$ cat config.mk
export PLATFORM = asap7
export DESIGN_NAME = trivium_key_loader
export DESIGN_NICKNAME = d
export VERILOG_FILES = /design/src/rtl/trivium_pkg.sv /design/src/rtl/trivium_byte_collector.sv /design/src/rtl/trivium_key_loader.sv
export SDC_FILE = /design/constraint.sdc
export NUM_CORES = 1
export LEC_CHECK = 0
export BUFFER_PORTS_ARGS = -buffer_cell BUFx2_ASAP7_75t_R
export CAP_MARGIN = 0
export CORE_ASPECT_RATIO = 0.75
export CORE_MARGIN = 2
export CORE_UTILIZATION = 61
export CORNER = BC
export CTS_BUF_LIST = BUFx8_ASAP7_75t_R BUFx16f_ASAP7_75t_R
export DETAILED_ROUTE_END_ITERATION = 16
export PLACE_DENSITY = 0.86
export SLEW_MARGIN = 40
export SYNTH_ARGS = -nofsm -noshare
export SYNTH_HDL_FRONTEND = slang
export SYNTH_SLANG_ARGS = --single-unit
$ cat constraint.sdc
# times in ps, capacitances in fF
create_clock -name clk -period 270 [get_ports clk]
set_input_delay 27 -clock clk [delete_from_list [all_inputs] [get_ports clk]]
set_output_delay 27 -clock clk [all_outputs]
set_load 2 [all_outputs]
$ cat src/rtl/trivium_pkg.sv
// Shared widths, warm-up length and loader state encoding for the Trivium key/IV loader.
package trivium_pkg;

    localparam int KEY_W          = 80;
    localparam int IV_W           = 80;
    localparam int TRIVIUM_WARMUP = 1152;

    typedef enum logic [2:0] {
        IDLE       = 3'd0,
        LOAD_KEY   = 3'd1,
        LOAD_IV    = 3'd2,
        LOAD_PULSE = 3'd3,
        WARMUP     = 3'd4,
        RUN        = 3'd5
    } loader_state_t;

endpackage

$ cat src/rtl/trivium_byte_collector.sv
// Assembles an N-byte register one byte per write, byte 0 in the least significant lane.
// done_o flags the write that fills the last byte.
module trivium_byte_collector #(
    parameter int N_BYTES = 10,
    parameter int CNT_W   = 4
) (
    input  logic                 clk_i,
    input  logic                 rst_i,
    input  logic                 clear_i,
    input  logic                 wr_en_i,
    input  logic [7:0]           data_i,
    output logic [8*N_BYTES-1:0] value_o,
    output logic                 done_o
);

    logic [CNT_W-1:0]     cnt_q, cnt_d;
    logic [8*N_BYTES-1:0] value_q, value_d;
    logic                 at_last_s;

    assign at_last_s = (cnt_q == CNT_W'(N_BYTES - 1));
    assign done_o    = wr_en_i & at_last_s;
    assign value_o   = value_q;

    // Next byte index and byte-lane write; the index holds at the last lane.
    always_comb begin
        cnt_d   = cnt_q;
        value_d = value_q;
        if (clear_i) begin
            cnt_d = {CNT_W{1'b0}};
        end else if (wr_en_i) begin
            for (int b = 0; b < N_BYTES; b++) begin
                if (cnt_q == CNT_W'(b)) begin
                    value_d[8*b +: 8] = data_i;
                end else begin
                    value_d[8*b +: 8] = value_q[8*b +: 8];
                end
            end
            if (at_last_s) begin
                cnt_d = cnt_q;
            end else begin
                cnt_d = cnt_q + CNT_W'(1);
            end
        end else begin
            cnt_d = cnt_q;
        end
    end

    // Byte index and assembled value registers.
    always_ff @(posedge clk_i) begin
        if (rst_i) begin
            cnt_q   <= {CNT_W{1'b0}};
            value_q <= {(8*N_BYTES){1'b0}};
        end else begin
            cnt_q   <= cnt_d;
            value_q <= value_d;
        end
    end

endmodule

$ cat src/rtl/trivium_key_loader.sv
// Byte-serial key/IV loader and init sequencer for a Trivium core.
// Optional build macro TRIVIUM_LOADER_WARMUP_EN adds the WARMUP state and counter.
module trivium_key_loader
    import trivium_pkg::*;
#(
    parameter int KEY_BYTES = KEY_W / 8,
    parameter int IV_BYTES  = IV_W / 8
`ifdef TRIVIUM_LOADER_WARMUP_EN
    ,
    parameter int WARMUP_CYCLES = TRIVIUM_WARMUP
`endif
) (
    input  logic                   clk,
    input  logic                   rst,
    input  logic                   start,
    input  logic [7:0]             in_data,
    input  logic                   in_valid,
    output logic                   in_ready,
    output logic [8*KEY_BYTES-1:0] key,
    output logic [8*IV_BYTES-1:0]  iv,
    output logic                   core_load,
    output logic                   core_enable,
    output logic                   ks_valid,
    output logic                   busy
);

    localparam int MAX_BYTES  = (KEY_BYTES > IV_BYTES) ? KEY_BYTES : IV_BYTES;
    localparam int BYTE_CNT_W = (MAX_BYTES > 1) ? $clog2(MAX_BYTES) : 1;

    loader_state_t state_q, state_d;
    logic          xfer_s, clear_s, key_wr_s, iv_wr_s, key_done_s, iv_done_s;
    logic          in_ready_q, in_ready_d;
    logic          core_load_q, core_load_d;
    logic          core_enable_q, core_enable_d;
    logic          ks_valid_q, ks_valid_d;
    logic          busy_q, busy_d;

`ifdef TRIVIUM_LOADER_WARMUP_EN
    localparam int WARM_CNT_W = $clog2(WARMUP_CYCLES + 1);
    logic [WARM_CNT_W-1:0] warm_cnt_q, warm_cnt_d;
`endif

    assign xfer_s = in_valid & in_ready_q;

    trivium_byte_collector #(.N_BYTES(KEY_BYTES), .CNT_W(BYTE_CNT_W)) u_key (
        .clk_i   (clk),
        .rst_i   (rst),
        .clear_i (clear_s),
        .wr_en_i (key_wr_s),
        .data_i  (in_data),
        .value_o (key),
        .done_o  (key_done_s)
    );

    trivium_byte_collector #(.N_BYTES(IV_BYTES), .CNT_W(BYTE_CNT_W)) u_iv (
        .clk_i   (clk),
        .rst_i   (rst),
        .clear_i (clear_s),
        .wr_en_i (iv_wr_s),
        .data_i  (in_data),
        .value_o (iv),
        .done_o  (iv_done_s)
    );

    // Next-state logic; start pre-empts every state and drops any concurrent byte.
    always_comb begin
        state_d  = state_q;
        clear_s  = 1'b0;
        key_wr_s = 1'b0;
        iv_wr_s  = 1'b0;
`ifdef TRIVIUM_LOADER_WARMUP_EN
        warm_cnt_d = warm_cnt_q;
`endif
        if (start) begin
            state_d = LOAD_KEY;
            clear_s = 1'b1;
`ifdef TRIVIUM_LOADER_WARMUP_EN
            warm_cnt_d = {WARM_CNT_W{1'b0}};
`endif
        end else begin
            case (state_q)
                IDLE:     state_d = IDLE;
                LOAD_KEY: begin
                    key_wr_s = xfer_s;
                    if (key_done_s) begin
                        state_d = LOAD_IV;
                    end else begin
                        state_d = LOAD_KEY;
                    end
                end
                LOAD_IV: begin
                    iv_wr_s = xfer_s;
                    if (iv_done_s) begin
                        state_d = LOAD_PULSE;
                    end else begin
                        state_d = LOAD_IV;
                    end
                end
`ifdef TRIVIUM_LOADER_WARMUP_EN
                LOAD_PULSE: begin
                    state_d    = WARMUP;
                    warm_cnt_d = {WARM_CNT_W{1'b0}};
                end
                WARMUP: begin
                    if (warm_cnt_q < WARM_CNT_W'(WARMUP_CYCLES)) begin
                        warm_cnt_d = warm_cnt_q + WARM_CNT_W'(1);
                    end else begin
                        warm_cnt_d = warm_cnt_q;
                    end
                    if (warm_cnt_q >= WARM_CNT_W'(WARMUP_CYCLES - 1)) begin
                        state_d = RUN;
                    end else begin
                        state_d = WARMUP;
                    end
                end
`else
                LOAD_PULSE: state_d = RUN;
`endif
                RUN:      state_d = RUN;
                default:  state_d = IDLE;
            endcase
        end
    end

    // Output decode from the next state so every output comes straight off a flop.
    always_comb begin
        in_ready_d    = 1'b0;
        core_load_d   = 1'b0;
        core_enable_d = 1'b0;
        ks_valid_d    = 1'b0;
        busy_d        = 1'b1;
        case (state_d)
            IDLE:       busy_d = 1'b0;
            LOAD_KEY:   in_ready_d = 1'b1;
            LOAD_IV:    in_ready_d = 1'b1;
            LOAD_PULSE: core_load_d = 1'b1;
            WARMUP:     core_enable_d = 1'b1;
            RUN: begin
                core_enable_d = 1'b1;
                ks_valid_d    = 1'b1;
                busy_d        = 1'b0;
            end
            default:    busy_d = 1'b0;
        endcase
    end

    // State, warm-up counter and output registers.
    always_ff @(posedge clk) begin
        if (rst) begin
            state_q       <= IDLE;
            in_ready_q    <= 1'b0;
            core_load_q   <= 1'b0;
            core_enable_q <= 1'b0;
            ks_valid_q    <= 1'b0;
            busy_q        <= 1'b0;
`ifdef TRIVIUM_LOADER_WARMUP_EN
            warm_cnt_q    <= {WARM_CNT_W{1'b0}};
`endif
        end else begin
            state_q       <= state_d;
            in_ready_q    <= in_ready_d;
            core_load_q   <= core_load_d;
            core_enable_q <= core_enable_d;
            ks_valid_q    <= ks_valid_d;
            busy_q        <= busy_d;
`ifdef TRIVIUM_LOADER_WARMUP_EN
            warm_cnt_q    <= warm_cnt_d;
`endif
        end
    end

    assign in_ready    = in_ready_q;
    assign core_load   = core_load_q;
    assign core_enable = core_enable_q;
    assign ks_valid    = ks_valid_q;
    assign busy        = busy_q;

endmodule

Word-level counts from Yosys, hierarchy flattened
Cells that the tools add are included.
{ "classes": {"n_eq_ne": 27, "n_mux": 14, "n_reduce_logical": 29, "addsub": 2, "bitwise": 6} }
{ "op_table": {"columns": ["op", "count"], "rows": [
  ["$reduce_and A3 Y1", 20],
  ["$eq A4 B3 Y1 const B", 8],
  ["$eq A4 B2 Y1 const B", 4],
  ["$eq A4 B4 Y1 const B", 4],
  ["$eq A3 B2 Y1 const B", 4],
  ["$mux W1", 11],
  ["$eq A3 B3 Y1 const B", 3],
  ["$pmux W3 S3", 1],
  ["$add A4 B1 Y4 const B", 2],
  ["$eq A4 B1 Y1 const B", 2],
  ["$logic_not A4 Y1", 2],
  ["$reduce_or A2 Y1", 4],
  ["$eq A3 B1 Y1 const B", 2],
  ["$reduce_and A2 Y1", 2],
  ["$reduce_or A4 Y1", 1],
  ["$and A1 B1 Y1", 3],
  ["$mux W3", 1],
  ["$not A1 Y1", 3],
  ["$mux W2", 1]
]} }
{ "word_totals": {"register_bits": 176, "elab_cells": 106, "out_inout_bits": 165} }

Longest topological paths before layout
Gate-level depths: netlist of the first run.
{ "logic_depth": {"ltp_word": 10, "mapped_depth": 6, "depth_no_buf": 4} }

Hierarchy
From an unflattened synthesis of the first run, not the netlist that was laid out.
{ "hier_totals": {"cells_unflattened": 833, "hier_area_um2": 106.915} }
{ "by_module_without_submodules": {"columns": ["mod", "instances", "cells_each", "area_each_um2"], "rows": [
  ["trivium_byte_collector", 2, 398, 51.176],
  ["trivium_key_loader", 1, 37, 4.564]
]} }

Least setup slack after synthesis of the first run
Ideal clock, no wire load.
{ "synth_timing": {"path_type": "reg-to-reg", "startpoint": "register, netlist name ks_valid", "endpoint": "register u_iv.value_q[67] (netlist: u_iv.value_o[67])", "required_ps": 259.9, "path_buffers": 2, "t_arrival_ps": 180.2, "setup_time_ps": 10.1, "slack_ps": 79.7, "stages_incl_launch_ff": 7, "cell_sequence": "DFFHQNx1 INVx3 OR4x2 BUFx6f BUFx6f OR4x1 OA211x2"} }
{ "synth_lines": {"columns": ["item", "line", "rtl"], "rows": [
  ["end signal, assigned", "trivium_byte_collector.sv:52", "value_q <= {(8*N_BYTES){1'b0}};"],
  ["end signal, assigned", "trivium_byte_collector.sv:55", "value_q <= value_d;"],
  ["end, declared", "trivium_byte_collector.sv:17", "logic [8*N_BYTES-1:0] value_q, value_d;"]
]} }

==> results of run 1 <==
critical path: cells and delay by family (launching register included):
family | cells | cell delay [ps]
compound gates | 1 | 21
buf+inv | 1 | 9
flops | 1 | 54
simple gates | 2 | 130
flip-flops by register name, summed over array words and instances (netlist names):
signal,cells
busy,1
core_load,1
in_ready,1
ks_valid,1
state_q,2
u_iv.cnt_q,4
u_iv.value_o,80
u_key.cnt_q,4
u_key.value_o,80
worst paths after layout:
kind	end	slack, ps
setup / recovery	u_iv.value_o[49]$_SDFFE_PP0P_	26
setup reg to reg	u_iv.value_o[49]$_SDFFE_PP0P_	26
hold / removal	u_iv.value_o[72]$_SDFFE_PP0P_	3
hold reg to reg	u_iv.value_o[17]$_SDFFE_PP0P_	40
metal layers:
metal | track usage, % | up-vias | wire length [um]
M1 | - | 3159 | -
M2 | 24.14 | 4516 | 1059
M3 | 19.06 | 750 | 1278
M4 | 5.065 | 120 | 404
M5 | 2.494 | 0 | 93
M6 | 0 | 0 | 0
M7 | 0 | - | 0
cell type report:
cell class / count / area [um^2]
well taps: 86 / 2.508
fillers: 862 / 49.24
multi-input cells: 373 / 50.59
clock inverters: 12 / 1.545
flip-flops and latches: 174 / 50.74
clock buffers: 20 / 6.269
repair buffers: 204 / 15.31
inverters: 185 / 8.121
cell families after synthesis:
family	after synthesis	synth area share (%)
compound gates	179	27.06
xor+xnor	1	0.1375
buf+inv	272	13.14
flops	174	43.50
simple gates	193	16.16
power by group through the flow:
stage	Sequential, mW	Clock [mW]	Combinational, mW
after floorplan	1.01	0	0.0658
after global placement	1.01	0	0.0791
after detailed placement	1.01	0	0.0797
after CTS	0.979	1.15	0.0835
after global routing	0.977	1.18	0.0872
final	0.978	1.15	0.0845
cells in the final DEF, fill, tap and decap left out, types with 3 or more instances in the layout:
| cell | Yosys | final |
|---|---|---|
| NAND2x1 | 9 | 9 |
| INVx6 | 0 | 3 |
| NOR2x1 | 19 | 19 |
| OA21x2 | 3 | 3 |
| OA211x2 | 19 | 19 |
| AND3x1 | 25 | 25 |
| AOI221x1 | 72 | 72 |
| AND2x2 | 17 | 17 |
| AND5x1 | 4 | 4 |
| AND4x1 | 72 | 71 |
| BUFx2 | 62 | 186 |
| BUFx3 | 16 | 15 |
| OA31x2 | 4 | 4 |
| AO31x2 | 3 | 3 |
| AO21x1 | 6 | 6 |
| INVx1 | 184 | 184 |
| OR3x1 | 3 | 3 |
| AO22x1 | 8 | 8 |
| OR4x1 | 37 | 37 |
| INVx3 | 1 | 6 |
| BUFx6f | 8 | 3 |
| DFFHQNx1 | 174 | 174 |
| AOI211x1 | 64 | 64 |
| BUFx16f | 0 | 19 |
per-stage QoR:
step                      cells  power [mW]  cell area (um^2)  setup slack, ps  hold slack, ps
after detailed placement   1011       1.088             126.5            44.48           39.58
after global routing       1054       2.249             135.1            24.87           2.206
final                      1054       2.216             135.1            26.36           2.566
after global placement     1011       1.087             126.5            48.12           39.14
after floorplan             819       1.074             116.6            79.74           31.40
after CTS                  1054       2.213             135.1            35.24           2.234
==> flow_summary_export.csv, run 1 <==
group,metric,value,unit
outcome,status,"finished clean",
synth,yosys-top-cells-count,"INVx1 (184), DFFHQNx1 (174), AND4x1 (72), AOI221x1 (72), AOI211x1 (64)",
placed_design,io_buffers,176,
synth,avgSynthCellArea,0.1424,um^2
critical_path,path_cells,"INVx3, OR4x2, OR4x1, AOI221x1",
clock_tree,cts_tree,"built",
critical_path,setup.worst_path.start,"ks_valid$_SDFF_PP0_",
global_routing,grt_usage,10.36,%
synth,synthFlopType,"DFFHQNx1",
floorplanning,coreArea,184.3,um^2
synth,syn-num-nets,831,
synth,synth_top_area_share,43.50,%
timing,min_period_over_period,90.24,%
pwr,p_comb_share,3.8,%
timing,fin_worst_skew,4.848,ps
timing,fmax,4104,MHz
global_routing,grt_pass1_wl,4317,um
floorplanning,ios,177,
critical_path,critPathSlowestCell,"OR4x2",
global_routing,grt-ovfl-total,0,
detailed_routing,vias,8545,
synth,ys_seq_elements,174,
detailed_routing,drc_errors,0,
clock_tree,cts_setup_buffers,0,
clock_tree,clkLatencyLatePin,60,ps
detailed_routing,viasPerCell,8.107,
clock_tree,cts_hold_buf,11,
floorplanning,die_area,319.0,um^2
job,max_cap_violations,0,
clock_tree,cts_buffers,17,
timing,setup_viol,0,
placed_design,place_congestion,0.5691,
pwr,switching_power,0.5252,mW
clock_tree,cts.sinks,174,
min_path,worstHoldPathCells,3,
pwr,swShare,23.70,%
clock_tree,cts-root-buf,"BUFx8",
finish,fin_util,73.29,%
floorplanning,die_y,15.98,um
min_path,hp-start,"in_data[0]",
timing,grt_setup_unrepaired,"no",
timing,slew_headroom,31.28,%
detailed_routing,drtAntennaViolNets,0,
clock_tree,clkTransAtPathRegs,12,ps
critical_path,reg2reg_depth,4,
finish,finalNetCount,967,
synth,seq_area_frac_synth,43.50,%
timing,tightest_slew,219.9,ps
critical_path,reg2reg_from,"ks_valid$_SDFF_PP0_",
synth,synth_area_leaders,"DFFHQNx1 (44%), AOI221x1 (13%), AOI211x1 (9.6%)",
detailed_routing,wire_per_inst,2.690,um
synth,synth_area,116.6,um^2
critical_path,critPathRequiredTime,313,ps
synth,async_flop_share,0,%
timing,period_needed,243.6,ps
detailed_routing,drt_pre_antenna_iters,4,
timing,drv_slew,0,
pwr,peakVddDrop,0.01081,V
clock_tree,cts_resized,0,
global_routing,grt_pass1_vias,7533,
synth,yosysMostFrequentCell,"INVx1",
pwr,clkPwrFrac,52.0,%
floorplanning,num_rows,43,
synth,synthCells,819,
finish,drive_above_1_share,29.75,%
synth,synth_top_area_cell,"DFFHQNx1",
floorplanning,fp.dieW,19.97,um
pwr,power.leakage,75.44,nW
critical_path,slowest_delay,67,ps
pwr,powerDensity,16400,nW/um^2
clock_tree,clock_path_buffers,2,
critical_path,end_kind,"register",
detailed_routing,totalWireLength,2835,um
floorplanning,start_util,63.28,%
clock_tree,h-tree-depth,4,
synth,synth.distinct_cells,30,
critical_path,startpoint_type,"register",
detailed_routing,drt_iter0_markers,260,
finish,num_antenna_cells,0,
timing,fin_tns_setup,0,ps
pwr,internal-power,1.690,mW
critical_path,path_max_fanout,35,
timing,final_hold_viol_count,0,
synth,yosys_warnings,1,
finish,syn_to_final_growth,15.81,%
critical_path,crit_arrival,287,ps
min_path,hp-class,"in -> reg",
global_routing,grt_max_degree,94,
critical_path,crit_type,"reg -> reg",
pwr,seqPwrFrac,44.1,%
placed_design,dp_hpwl,1981,um
Power figures use the tool's default switching activity.
==> run 2: changes to the inputs <==
- CORE_UTILIZATION: 61 -> 60
- PLACE_DENSITY: 0.86 -> 0.85
- SYNTH_HIERARCHICAL: not set -> 1
- SYNTH_MINIMUM_KEEP_SIZE: not set -> 0
==> flow_summary_export.csv, run 2 <==
group,metric,value,unit
finish,num_antenna_cells,0,
clock_tree,clkLatencyLatePin,58,ps
clock_tree,cts.sinks,174,
timing,setup_viol,0,
detailed_routing,drt_pre_antenna_iters,4,
synth,synthSimpleGateAreaFrac,16.01,%
critical_path,reg2reg_to,"u_iv/value_o[14]$_SDFFE_PP0P_",
floorplanning,num_rows,42,
timing,final_hold_viol_count,0,
synth,async_flop_share,0,%
synth,syn-num-nets,845,
clock_tree,cts_resized,0,
critical_path,critPathSlowestCell,"DFFHQNx1",
timing,min_period_over_period,89.05,%
clock_tree,h-tree-depth,4,
global_routing,grt_usage,9.487,%
clock_tree,cts-root-buf,"BUFx8",
min_path,min_to,"core_enable$_SDFF_PP0_",
critical_path,crit_buf_inv,3,
synth,yosys-top-cells-count,"INVx1 (183), DFFHQNx1 (174), OA211x2 (165)",
pwr,switching_power,0.4712,mW
min_path,hp-start,"rst",
pwr,peakVddDrop,0.01006,V
synth,synth_area_leaders,"DFFHQNx1 (47%), OA211x2 (18%), NAND2x1 (11%)",
synth,synthAdderAreaFrac,0,%
finish,final_common_cell,"INVx1",
global_routing,grt_max_degree,81,
global_routing,grt_pass1_wl,3709,um
critical_path,critPathRequiredTime,318,ps
finish,syn_to_final_growth,16.66,%
detailed_routing,vias,7667,
min_path,worstHoldPathCells,4,
critical_path,reg2reg_from,"state_q[1]$_SDFF_PP0_",
detailed_routing,drtAntennaViolNets,0,
critical_path,startpoint_type,"register",
pwr,seqPwrFrac,44.6,%
global_routing,grt-ovfl-total,0,
timing,drv_slew,0,
floorplanning,fp.dieW,19.41,um
synth,synthCells,833,
synth,synth.distinct_cells,29,
synth,synth_top_area_share,47.46,%
critical_path,crit_type,"reg -> reg",
outcome,status,"finished clean",
timing,fmax,4159,MHz
floorplanning,die_y,15.56,um
detailed_routing,totalWireLength,2425,um
floorplanning,die_area,302.1,um^2
finish,final_cell_mix,"INVx1 (183), BUFx2 (178), DFFHQNx1 (174), OA211x2 (165), NAND2x1 (138)",
synth,seq_area_frac_synth,47.46,%
floorplanning,start_util,61.48,%
clock_tree,clkTransAtPathRegs,11,ps
finish,drive_above_1_share,42.90,%
timing,fin_worst_skew,4.047,ps
critical_path,path_max_fanout,16,
pwr,clkPwrFrac,53.1,%
critical_path,crit_arrival,289,ps
floorplanning,coreArea,173.9,um^2
synth,synth_top_area_cell,"DFFHQNx1",
timing,tightest_slew,143.9,ps
detailed_routing,viasPerCell,7.165,
synth,yosys_warnings,34,
detailed_routing,drc_errors,0,
pwr,p_comb_share,2.3,%
placed_design,io_buffers,176,
critical_path,end_kind,"register",
min_path,hp-class,"in -> reg",
critical_path,slowest_delay,59,ps
pwr,powerDensity,17570,nW/um^2
clock_tree,cts_buffers,17,
timing,fin_tns_setup,0,ps
floorplanning,ios,177,
pwr,power.leakage,85.14,nW
critical_path,crit_family,"simple AND/OR/NAND/NOR gates",
pwr,swShare,21.51,%
timing,period_needed,240.4,ps
synth,synthFlopType,"DFFHQNx1",
clock_tree,clock_path_buffers,2,
synth,synth_compound_area_share,21.72,%
critical_path,path_cells,"INVx3, AND2x4, AND2x2, INVx1, OR5x1, BUFx3, NAND2x1, OA211x2",
placed_design,dp_hpwl,1623,um
finish,multi_input_area,41.00,um^2
synth,avgSynthCellArea,0.1283,um^2
critical_path,reg2reg_depth,8,
placed_design,place_congestion,0.5608,
synth,synth_comb_area_leader,"compound AO/OA/AOI/OAI gates",
global_routing,grt_pass1_vias,6942,
synth,ys_seq_elements,174,
timing,grt_setup_unrepaired,"no",
detailed_routing,wire_per_inst,2.266,um
finish,finalNetCount,985,
finish,fillCellCount,874,
pwr,internal-power,1.720,mW
clock_tree,cts_setup_buffers,0,
finish,fin_util,71.72,%
critical_path,ff2ff_setup_slack,30,ps
pwr,total_power,2.191,mW
synth,synthXorXnorAreaFrac,0.6137,%
clock_tree,cts_tree,"built",
timing,slew_headroom,55.02,%
job,max_cap_violations,0,
finish,regArea,50.74,um^2
synth,yosysMostFrequentCell,"INVx1",
synth,synth_area,106.9,um^2
detailed_routing,drt_iter0_markers,287,
[run 2: changes by cell type after synthesis, sizes merged, moves of 15 or more]
cell,change
AO21,+29
AND4,-66
AND3,-19
NOR2,-15
AOI211,-63
AOI221,-72
OA211,+146
NAND2,+129
OR4,-33
[run 2: worst max-delay path by stage]
stage	from	to	slack [ps]	cells after the start
2_1_floorplan	core_enable$_SDFF_PP0_	u_key/value_o[37]$_SDFFE_PP0P_	30	8
3_3_place_gp	state_q[1]$_SDFF_PP0_	u_iv/value_o[14]$_SDFFE_PP0P_	37	8
3_5_place_dp	state_q[1]$_SDFF_PP0_	u_iv/value_o[14]$_SDFFE_PP0P_	33	8
4_1_cts	state_q[1]$_SDFF_PP0_	u_iv/value_o[14]$_SDFFE_PP0P_	37	8
5_1_grt	state_q[1]$_SDFF_PP0_	u_iv/value_o[14]$_SDFFE_PP0P_	23	8
6_report	state_q[1]$_SDFF_PP0_	u_iv/value_o[14]$_SDFFE_PP0P_	30	8
[run 2: cell type report]
cell class	instances	area share, %
multi-input cells	399	32.87
inverters	184	6.476
clock inverters	9	0.7832
repair buffers	197	11.78
well taps	84	1.964
clock buffers	23	5.447
flip-flops and latches	174	40.68
[run 2: power groups by stage]
stage / Combinational, mW / Clock [mW] / Sequential (mW)
after global placement: 0.0477 / 0 / 1.01
after floorplan: 0.0389 / 0 / 1.01
after CTS: 0.0487 / 1.17 / 0.979
after detailed placement: 0.0479 / 0 / 1.01
final: 0.0493 / 1.16 / 0.978
after global routing: 0.0517 / 1.20 / 0.977
[run 2: what timing repair did]
action,CTS,global route
endpoints found under the setup margin,0,0
hold endpoints to repair,7,0
hold buffers,2,0
[run 2: layer usage]
layer / wire, um / part of all wire (%) / global-route usage [%]
M2: 888 / 37 / 21.23
M3: 1125 / 46 / 18.02
M4: 336 / 14 / 4.737
M5: 75 / 3.1 / 2.354
M6: 0 / 0 / 0
M7: 0 / 0 / 0
[run 2: logic make-up after synthesis]
kind of cell	Yosys count
AO/OA/AOI/OAI	208
buffers and inverters	260
AND/OR/NAND/NOR	187
XOR/XNOR	4
flip-flops	174
[run 2: worst min-delay path, stage by stage]
cell and delay, ps:
BUFx2 11, BUFx2 17, OR4x1 13, INVx1 5
[run 2: per-stage QoR]
stage | hold WS [ps] | setup slack [ps] | instances | instance area, um^2
after floorplan | 31.14 | 30.39 | 833 | 106.9
after CTS | 3.737 | 37.19 | 1070 | 124.7
after global placement | 52.40 | 37.25 | 1036 | 116.8
final | 5.593 | 29.57 | 1070 | 124.7
after global routing | 4.961 | 23.35 | 1070 | 124.7
after detailed placement | 52.22 | 33.24 | 1036 | 116.8
